### config.mk
export PLATFORM = asap7
export DESIGN_NAME = toy_bus_arb_node_dmem_req
export DESIGN_NICKNAME = d
export VERILOG_FILES = /design/src/rtl/toy_bus_pkg.sv /design/src/rtl/toy_bus_rr_arb2.sv /design/src/rtl/toy_bus_arb_node_dmem_req.sv
export SDC_FILE = /design/constraint.sdc
export NUM_CORES = 1
export LEC_CHECK = 0
export BUFFER_PORTS_ARGS = -buffer_cell BUFx2_ASAP7_75t_R
export CAP_MARGIN = 10
export CORE_AREA = 1.2 1.2 36.5 36.7
export CORNER = BC
export CTS_BUF_LIST = BUFx4_ASAP7_75t_R BUFx8_ASAP7_75t_R
export DETAILED_ROUTE_END_ITERATION = 16
export DIE_AREA = 0 0 37.7 37.9
export GPL_TIMING_DRIVEN = 0
export PLACE_DENSITY_LB_ADDON = 0.25
export SYNTH_ARGS = -nofsm -noshare
export SYNTH_HDL_FRONTEND = slang
export SYNTH_SLANG_ARGS = --single-unit
### constraint.sdc
# times in ps, capacitances in fF
create_clock -name clk -period 213 [get_ports clk]
set_input_delay 31.95 -clock clk [delete_from_list [all_inputs] [get_ports clk]]
set_output_delay 31.95 -clock clk [all_outputs]
set_load 5 [all_outputs]
### src/rtl/toy_bus_pkg.sv
// Shared ToyBus definitions: request field widths, default ID width, opcode
// encoding and the two-way round-robin pick used by ToyBus merge nodes.
package toy_bus_pkg;

  localparam int unsigned ADDR_W   = 32;
  localparam int unsigned STRB_W   = 32;
  localparam int unsigned SB_W     = 32;
  localparam int unsigned OPC_W    = 1;
  localparam int unsigned ID_W_DEF = 4;

  typedef enum logic [OPC_W-1:0] {
    OpRead  = 1'b0,
    OpWrite = 1'b1
  } toy_bus_op_e;

  // One-hot grant for two requesters. On contention the index after
  // last_grant wins; a sole requester wins regardless of last_grant.
  function automatic logic [1:0] rr_pick(input logic [1:0] req, input logic last_grant);
    if (req == 2'b11) begin
      return last_grant ? 2'b01 : 2'b10;
    end
    return req;
  endfunction

endpackage

### src/rtl/toy_bus_rr_arb2.sv
// Two-way round-robin arbiter with a 1-bit last_grant register.
// Ports:
//   clk      - clock, state on rising edge
//   rst_n    - asynchronous active-low reset (last_grant resets to 1)
//   req      - request vector, bit i from requester i
//   advance  - a granted request was accepted this cycle; commit the winner
//   grant    - one-hot grant, combinational from req and last_grant only
module toy_bus_rr_arb2
  import toy_bus_pkg::*;
(
  input  logic       clk,
  input  logic       rst_n,
  input  logic [1:0] req,
  input  logic       advance,
  output logic [1:0] grant
);

  logic last_q, last_d;

  always_comb begin
    grant = rr_pick(req, last_q);
  end

  // last_grant only moves on an accepted request, so a stalled winner keeps
  // its grant until it completes.
  always_comb begin
    last_d = last_q;
    if (advance && (grant != 2'b00)) begin
      last_d = grant[1];
    end
  end

  always_ff @(posedge clk or negedge rst_n) begin
    if (!rst_n) begin
      last_q <= 1'b1;
    end else begin
      last_q <= last_d;
    end
  end

endmodule

### src/rtl/toy_bus_arb_node_dmem_req.sv
// Merges two ToyBus request streams (in0, in1) into one stream toward dmem
// using round-robin arbitration. Payload fields pass through unmodified.
// Configuration macro: TOY_BUS_ARB_OUT_REG_EN
//   defined   - registered output slice, 1-cycle latency, full throughput
//   undefined - combinational pass-through, 0-cycle latency
// Ports:
//   clk, rst_n           - clock and asynchronous active-low reset
//   in0_* / in1_*        - initiator request channels (vld/rdy + payload)
//   out0_*               - merged request channel toward dmem
module toy_bus_arb_node_dmem_req
  import toy_bus_pkg::*;
#(
  parameter int unsigned DATA_W = 256,
  parameter int unsigned ID_W   = ID_W_DEF
) (
  input  logic              clk,
  input  logic              rst_n,

  input  logic              in0_vld,
  output logic              in0_rdy,
  input  logic [ADDR_W-1:0] in0_addr,
  input  logic [STRB_W-1:0] in0_strb,
  input  logic [DATA_W-1:0] in0_data,
  input  logic [OPC_W-1:0]  in0_opcode,
  input  logic [ID_W-1:0]   in0_src_id,
  input  logic [ID_W-1:0]   in0_tgt_id,
  input  logic [SB_W-1:0]   in0_sideband,

  input  logic              in1_vld,
  output logic              in1_rdy,
  input  logic [ADDR_W-1:0] in1_addr,
  input  logic [STRB_W-1:0] in1_strb,
  input  logic [DATA_W-1:0] in1_data,
  input  logic [OPC_W-1:0]  in1_opcode,
  input  logic [ID_W-1:0]   in1_src_id,
  input  logic [ID_W-1:0]   in1_tgt_id,
  input  logic [SB_W-1:0]   in1_sideband,

  output logic              out0_vld,
  input  logic              out0_rdy,
  output logic [ADDR_W-1:0] out0_addr,
  output logic [STRB_W-1:0] out0_strb,
  output logic [DATA_W-1:0] out0_data,
  output logic [OPC_W-1:0]  out0_opcode,
  output logic [ID_W-1:0]   out0_src_id,
  output logic [ID_W-1:0]   out0_tgt_id,
  output logic [SB_W-1:0]   out0_sideband
);

  localparam int unsigned PlW = ADDR_W + STRB_W + DATA_W + OPC_W + 2 * ID_W + SB_W;

  logic [1:0]     grant;
  logic           slot_rdy;
  logic           in_hs;
  logic [PlW-1:0] pl0, pl1, pl_mux, pl_out;

  toy_bus_rr_arb2 u_arb (
    .clk     (clk),
    .rst_n   (rst_n),
    .req     ({in1_vld, in0_vld}),
    .advance (in_hs),
    .grant   (grant)
  );

  always_comb begin
    pl0 = {in0_addr, in0_strb, in0_data, in0_opcode, in0_src_id, in0_tgt_id, in0_sideband};
    pl1 = {in1_addr, in1_strb, in1_data, in1_opcode, in1_src_id, in1_tgt_id, in1_sideband};
    pl_mux = grant[1] ? pl1 : pl0;
  end

  // rdy is forced low while reset is held so nothing is accepted then.
  always_comb begin
    in0_rdy = rst_n & grant[0] & slot_rdy;
    in1_rdy = rst_n & grant[1] & slot_rdy;
    in_hs   = (in0_vld & in0_rdy) | (in1_vld & in1_rdy);
  end

  assign {out0_addr, out0_strb, out0_data, out0_opcode, out0_src_id, out0_tgt_id,
          out0_sideband} = pl_out;

`ifdef TOY_BUS_ARB_OUT_REG_EN

  logic           out_vld_q, out_vld_d;
  logic [PlW-1:0] pl_q, pl_d;

  // Slot refills in the same cycle it drains, giving one request per cycle.
  always_comb begin
    slot_rdy  = !out_vld_q || out0_rdy;
    out_vld_d = out_vld_q;
    pl_d      = pl_q;
    if (in_hs) begin
      out_vld_d = 1'b1;
      pl_d      = pl_mux;
    end else if (out0_rdy) begin
      out_vld_d = 1'b0;
    end
  end

  always_ff @(posedge clk or negedge rst_n) begin
    if (!rst_n) begin
      out_vld_q <= 1'b0;
      pl_q      <= '0;
    end else begin
      out_vld_q <= out_vld_d;
      pl_q      <= pl_d;
    end
  end

  always_comb begin
    out0_vld = out_vld_q;
    pl_out   = pl_q;
  end

`else

  always_comb begin
    slot_rdy = out0_rdy;
    out0_vld = rst_n & (in0_vld | in1_vld);
    pl_out   = pl_mux;
  end

`endif

endmodule

* After elaboration in Yosys (flattened, before gate mapping)
Index checks and enable logic that the tools add are counted.
** Operators by class
- Reductions and logical operators :: 2
- Bitwise operators :: 9
- Eq/ne operators :: 1
- Multiplexer cells :: 5
** Operators by type and width (number)
- $mux 361 :: 1
- $and 1x1->1 :: 7
- $mux 2 :: 3
- $eq 2x2->1 const B :: 1
- $or 1x1->1 :: 2
- $reduce_bool 2->1 :: 1
- $logic_and 1x1->1 :: 1
- $mux 1 :: 1
** Word-level totals
- Flip-flop bits (word level) :: 1
- Output and inout bits :: 364
- Input bits :: 727
- Word-level logic and storage cells :: 18

* Longest topological paths before layout
Gate-level depths: netlist of the first run.
- Depth after elaboration :: 8
- Gate-level depth with buffers :: 6
- Mapped depth without buffers :: 3

* Cells and area by module
From an unflattened synthesis of the first run, not the netlist that was laid out.
** Second synthesis, totals
- Cell total of the unflattened synthesis :: 815
- Area, all modules :: 71.340 um^2
** Modules (own cells, without submodules)
- toy_bus_arb_node_dmem_req :: cells an instance 807, sequential area each 0.000 um^2, area an instance 70.363 um^2, instances 1
- toy_bus_rr_arb2 :: cells an instance 8, sequential area each 0.379 um^2, area an instance 0.977 um^2, instances 1

* Worst setup path before layout of the first run
Ideal clock, no wire load.
- Path kind :: register to output
- Start :: register u_arb.last_q
- End :: output port out0_addr[22]
- Required time :: 181.0 ps
- Stages on the path, launching flop included :: 6
- Path slack :: 27.1 ps
- Arrival time :: 153.9 ps
- Cell sequence :: DFFASRHQNx1 -> BUFx6f -> BUFx6f -> BUFx2 -> OA211x2 -> AO21x1
** Between the ends
- Longest elaborated chain between the ends :: 4
** Ends and longest elaborated chain
- from (decl) :: RTL line toy_bus_rr_arb2.sv:18 : logic last_q, last_d;
- from (signal assigned) :: RTL line toy_bus_rr_arb2.sv:37 : last_q <= last_d;
- $mux 2 :: RTL line toy_bus_pkg.sv:20 : return last_grant ? 2'b01 : 2'b10;
- $mux 2 :: RTL line toy_bus_pkg.sv:19 : if (req == 2'b11) begin
- $mux 2 :: RTL line toy_bus_pkg.sv:22 : return req;
- $mux 361 :: RTL line toy_bus_arb_node_dmem_req.sv:68 : pl_mux = grant[1] ? pl1 : pl0;
- to (decl) :: RTL line toy_bus_arb_node_dmem_req.sv:41 : output logic [ADDR_W-1:0] out0_addr,
No other way between the ends. The select of a mux whose other input is x is not followed.

* Final worst setup path of the first run
- Start :: register u_arb.last_q
- End :: output port out0_data[117]
** Between the ends
- Longest elaborated chain between the ends :: 4
** Ends and longest elaborated chain
- $mux 2 :: RTL line toy_bus_pkg.sv:20
- $mux 2 :: RTL line toy_bus_pkg.sv:19
- $mux 2 :: RTL line toy_bus_pkg.sv:22
- $mux 361 :: RTL line toy_bus_arb_node_dmem_req.sv:68
- to (decl) :: RTL line toy_bus_arb_node_dmem_req.sv:43 : output logic [DATA_W-1:0] out0_data,
No other way between the ends. The select of a mux whose other input is x is not followed.

==> results of run 1 <==
-- routing by layer --
layer  wire length [um]  track usage [%]  up-vias
M1                    -                -     5888
M2                 4380             19.1     9280
M3                 5230             18.1     1909
M4                 2040             7.49      638
M5                 1390             6.07        8
M6                   18            0.262        0
M7                    0                0        -
-- layout by cell type, fill, tap and decap left out --
cell type	count
BUFx2	867
OA211x2	361
AO21x2	192
BUFx3	179
AO21x1	169
BUFx6f	157
BUFx4f	62
BUFx12f	34
NAND2x1	2
BUFx4	2
INVx5	1
OAI21x1	1
BUFx5	1
OA21x2	1
AND3x1	1
AND2x2	1
NOR2x1	1
OAI22x1	1
DFFASRHQNx1	1
TIEHIx1	1
-- power by group through the flow --
stage / Sequential, mW / Clock [mW] / Combinational, mW
2_1_floorplan: 0.0112 / 0 / 1.53
3_3_place_gp: 0.0135 / 0 / 2.58
3_5_place_dp: 0.0134 / 0 / 2.57
4_1_cts: 0.00962 / 0 / 2.87
5_1_grt: 0.00965 / 0 / 3.09
6_report: 0.00962 / 0 / 2.99
-- per-stage QoR --
step	hold slack, ps	setup WS, ps
6_report	35.7	-10.5
5_1_grt	39.4	-16.1
4_1_cts	37.9	-5.42
3_5_place_dp	37.8	-48.0
3_3_place_gp	37.8	-49.0
2_1_floorplan	6.16	27.1
-- timing repair --
item,4_1_cts,5_1_grt
gates cloned,10,7
resized for setup,470,231
setup endpoints to repair,347,338
pin swaps,69,64
setup buffers,25,14
-- area by class of cell --
class | count | area, um2 | share of cell area, %
inverters | 1 | 0.102 | 0.0497
flip-flops and latches | 1 | 0.379 | 0.184
repair buffers | 1146 | 96.5 | 47.0
multi-input cells | 730 | 77.3 | 37.6
tie cells | 1 | 0.0437 | 0.0213
well taps | 326 | 9.51 | 4.62
plain buffers | 156 | 21.7 | 10.6
-- worst min path at each step --
stage / endpoint
after global routing: u_arb.last_q$_DFFE_PN1P_
after detailed placement: u_arb.last_q$_DFFE_PN1P_
after global placement: u_arb.last_q$_DFFE_PN1P_
after CTS: u_arb.last_q$_DFFE_PN1P_
after floorplan: u_arb.last_q$_DFFE_PN1P_
final: u_arb.last_q$_DFFE_PN1P_
-- logic make-up (layout without fill, tap and decap cells) --
| family | Yosys count | in the layout |
|---|---|---|
| other | 1 | 1 |
| and+or+nand+nor | 5 | 5 |
| DFF | 1 | 1 |
| buffers and inverters | 161 | 1303 |
| AOI/OAI and AO/OA | 725 | 725 |
-- worst max-delay path, cell delays in order (launching register included) --
cell and delay [ps]:
DFFASRHQNx1 39, BUFx6f 18, OAI21x1 15, BUFx5 24
BUFx3 29, AO21x2 22, BUFx2 21
==> out/qor.yml, run 1 <==
netlist_instances: 893
syn_nets: 1620
maxSlewHeadroom_pct: 79.1
ys_ff_latch: 1
worstPathArrival_ps: 192
synth.area.top_cells: "OA211x2 (45%), AO21x1 (18%), AO21x2 (18%)"
grt_max_degree: 20
combPwrFrac_pct: 99.7
seq_power_share_pct: 0.3
ys_types: 18
yosys.area.top_type: "OA211x2"
async_reset_ff_share_pct: 100
ff2ff_path_depth: 5
syn_to_final_growth_pct: 121
finClkSkew_ps: 0
nNetsFinal: 2764
status: "finished, violations left"
rsz0062_at_grt: "yes"
die-height_um: 37.9
synth_flop_cell: "DFFASRHQNx1"
violations: "negative setup slack"
track_usage_pct: 10.2
setup_ws_ps: -10.5
yosysMostFrequentCell: "OA211x2"
maxSlewViolCount: 0
portBuffers: 1090
r2r_slack_ps: 65
leakage_nw: 132
antenna_violating_nets_post_route: 0
place_area_um2: 182
synth_xor_area_share_pct: 0
largest_reg_flops: 1
fin_crit_sh_pct: 105
avgSynthCellArea_um2: 0.104
internal_power_mw: 1.46
totalWireLength_um: 13100
synth-adder-area-share_pct: 0
p_sw_share_pct: 51.4
tns_ps: -469
insertion_delay_ps: 0.07
required_ps: 181
top_regs: "u_arb.last_q x1"
yosys.area_share.simple_pct: 0.470
hpwlAfterDp_um: 11900
totalPowerFinal_mw: 3.00
drive_gt1_share_pct: 91.3
synth_comb_area_leader: "compound AO/OA/AOI/OAI gates"
wl_per_cell_um: 5.53
drc: 0
worstSetupEndpointType: "output port"
fmax_mhz: 4470
synth_common_cells: "OA211x2 (361), AO21x1 (196), AO21x2 (165)"
vdd_drop_max_uv: 1930
via_per_inst: 7.51
hold_buffers: 0
synth-compound-area-share_pct: 82.2
powerDensity_nw_per_um2: 14600
setup_viol: 152
ios: 1091
synth_top_area_share_pct: 45.3
fp-row-count: 130
drt_iter0_markers: 389
fillers: 5648
via_count: 17700
clk_pin_slew_ps: 0.2
cap_violations: 0
gp_congestion: 0.646
final_cells: 2361
reg2reg_from: "u_arb.last_q$_DFFE_PN1P_"
antenna_cells: 0
final_core_util_pct: 16.6
crit_fanout: 13
clkPwrFrac_pct: 0
dr.pass1.iters: 4
p_sw_mw: 1.54
grt_pass1_vias: 16000
synth_seq_area_share_pct: 0.407
post-route-min-period_ps: 224
die_area_um2: 1430
hp-class: "in -> async"
path_class: "reg -> out"
netlist_area_um2: 93.0
yosys_warnings: 1
crit_path_start: "u_arb.last_q$_DFFE_PN1P_"
core_area_um2: 1240
worst_pin_slew_ps: 66.8
top_register: "u_arb.last_q"
endpoint: "out0_data[117]"
dpl.cell_count: 2309
grt_pass1_wl_um: 15900
r2r-end: "u_arb.last_q$_DFFE_PN1P_"
initial_core_util_pct: 7.53
finalInstanceArea_um2: 206
die_w_um: 37.7
grt-ovfl-total: 0
hold_viol_final: 0
start_kind: "flip-flop"
No activity file was read; power rests on OpenSTA's default activity.
==> run 2: changes to the inputs <==
==> constraint.sdc (replaced) <==
# times in ps, capacitances in fF
create_clock -name clk -period 213 [get_ports clk]
set_input_delay 10.65 -clock clk [delete_from_list [all_inputs] [get_ports clk]]
set_output_delay 10.65 -clock clk [all_outputs]
set_load 5 [all_outputs]
==> run 2 against run 1 <==
Fmax grew 6.8%. Cell count shrank 2.0%. Register-to-register slack gained 9 ps. The flow now finishes without violations.
==> out/qor.yml, run 2 (same netlist as run 1, synthesis figures left out) <==
nNetsFinal: 2716  # was 2,764
initial_core_util_pct: 7.53  # unchanged
setup_ws_ps: 3.71  # was -10.5 ps
slowest_delay_ps: 39  # about the same
powerDensity_nw_per_um2: 14100  # was 14,600 nW/um2
hp-class: "in -> async"  # unchanged
pre_cts_ws_ps: -26.7  # was -48.0 ps
syn_to_final_growth_pct: 96.9  # was 121%
hpwlAfterDp_um: 11900  # unchanged
drt_iter0_markers: 428  # was 389
die_area_um2: 1430  # unchanged
rsz0062_at_grt: "yes"  # unchanged
drc: 0  # unchanged
largest_reg_flops: 1  # unchanged
leakage_nw: 107  # was 132 nW
gr-usage-m3_pct: 17.7  # was 18.1%
cap_violations: 0  # unchanged
worst_pin_slew_ps: 64.8  # was 66.8 ps
fmax_mhz: 4780  # was 4470 MHz
antenna_cells: 0  # unchanged
maxSlewHeadroom_pct: 79.8  # was 79.1%
grt.busiest_layer: "M2"  # unchanged
path_common_cell: "BUFx2"
mostFrequentLayoutCell: "BUFx2"  # unchanged
grt_pass1_vias: 15800  # was 16,000
hold_viol_final: 0  # unchanged
die_w_um: 37.7  # unchanged
core_area_um2: 1240  # unchanged
grt_use_m4_pct: 7.36  # was 7.49%
crit_chain: "BUFx6f -> BUFx2 -> BUFx2 -> OA211x2 -> AO21x2 -> BUFx2"  # was BUFx6f -> OAI21x1 -> BUFx5 -> BUFx3 -> AO21x2 -> BUFx2
totalWireLength_um: 12800  # was 13,100 um
wl_per_cell_um: 5.55  # was 5.53 um
dpl.cell_count: 2309  # unchanged
start_kind: "flip-flop"  # unchanged
final_cells: 2313  # was 2,361
totalPowerFinal_mw: 2.58  # was 3.00 mW
status: "completed"  # was finished, violations left
top_regs: "u_arb.last_q x1"  # unchanged
worstSetupEndpointType: "output port"  # unchanged
hold_buffers: 0  # unchanged
whs_ps: 13.8  # was 35.7 ps
grt_pass1_wl_um: 15800  # was 15,900 um
top_register: "u_arb.last_q"  # unchanged
antenna_violating_nets_post_route: 0  # unchanged
mostFrequentLayoutCells: "BUFx2 (1,161), OA211x2 (361), AO21x1 (196)"  # was BUFx2 (867), OA211x2 (361), AO21x2 (192)
grt_max_degree: 11  # was 20
setup_viol: 0  # was 152
via_per_inst: 7.51  # about the same
slowest_stage: "DFFASRHQNx1"  # unchanged
finClkSkew_ps: 0  # unchanged
gp_congestion: 0.646  # unchanged
crit_fanout: 10  # was 13
grtUsagem2_pct: 19.1  # about the same
via_count: 17400  # was 17,700
path_class: "reg -> out"  # unchanged
dr.pass1.iters: 4  # unchanged
clk_pin_slew_ps: 0.2  # about the same
crit_family: "buffers and inverters"  # unchanged
fin_crit_sh_pct: 98.3  # was 105%
fp-row-count: 130  # unchanged
insertion_delay_ps: 0.07  # about the same
vdd_drop_max_uv: 1460  # was 1930 uV
track_usage_pct: 10.1  # was 10.2%
ios: 1091  # unchanged
portBuffers: 1090  # unchanged
die-height_um: 37.9  # unchanged
grt-ovfl-total: 0  # unchanged
worstPathArrival_ps: 199  # was 192 ps
drive_gt1_share_pct: 89.7  # was 91.3%
crit_buf_inv: 4  # unchanged
post-route-min-period_ps: 209  # was 224 ps
required_ps: 202  # was 181 ps
maxSlewViolCount: 0  # unchanged
## run 2: cell count changes in the layout (fill, tap and decap cells not counted)
cell and change:
AO21x2 -27, BUFx4f -47, BUFx5 -1, INVx3 +1, INVx5 -1, BUFx4 -2
AO21x1 +27, BUFx3 -144, BUFx2 +294, BUFx6f -119, BUFx12f -29
## run 2: worst register-to-register path, delay by kind of cell, from the launching register on
kind                   cells  stage delay (ps)
DFF                        1               39
and+or+nand+nor            1               12
buffers and inverters      3               60
AOI/OAI and AO/OA          1               12
## run 2: routing by layer
metal | share of wire, % | vias up | wire (um)
M2 | 34 | 9088 | 4350
M4 | 15 | 630 | 1950
M3 | 40 | 1861 | 5100
M1 | - | 5792 | -
M7 | 0 | - | 0
M6 | 0.26 | 0 | 34
M5 | 11 | 8 | 1410
## run 2: layout make-up
class | instances | area [um2]
multi-input combinational | 730 | 76.9
fill | 5638 | 1050
sequential | 1 | 0.379
tap | 326 | 9.51
tie | 1 | 0.0437
buffer | 160 | 16.1
timing repair buffer | 1094 | 80.2
inverter | 1 | 0.0729
## run 2: power breakdown
part	internal (mW)	switching (mW)
combinational	1.11	1.46
clock	0	0
sequential	0.00871	0.000912
total	1.12	1.46
## run 2: path summary, 6_finish.rpt
path	start	slack [ps]	endpoint	cells past startpoint
setup reg to reg	u_arb.last_q$_DFFE_PN1P_	74	u_arb.last_q$_DFFE_PN1P_	5
hold / removal	rst_n	14	u_arb.last_q$_DFFE_PN1P_	1
min in group clk	out0_rdy	38	u_arb.last_q$_DFFE_PN1P_	3
max in group asynchronous	rst_n	185	u_arb.last_q$_DFFE_PN1P_	1
hold reg to reg	u_arb.last_q$_DFFE_PN1P_	94	u_arb.last_q$_DFFE_PN1P_	4
setup / recovery	u_arb.last_q$_DFFE_PN1P_	4	out0_data[129]	6
## run 2: through the flow
stage	area (um2)	util [%]	setup TNS [ps]
after global placement	182	14.7	-1361
after floorplan	93.0	-	0
final	183	14.8	0
after detailed placement	182	14.7	-1354
after CTS	183	14.8	0
after global routing	183	14.8	-11.1
## run 2: timing repair
item                                    4_1_cts  5_1_grt
endpoints found under the setup margin      149       27
gates resized for setup                      10       25
pin swaps                                     2        9
setup buffers                                 4        0
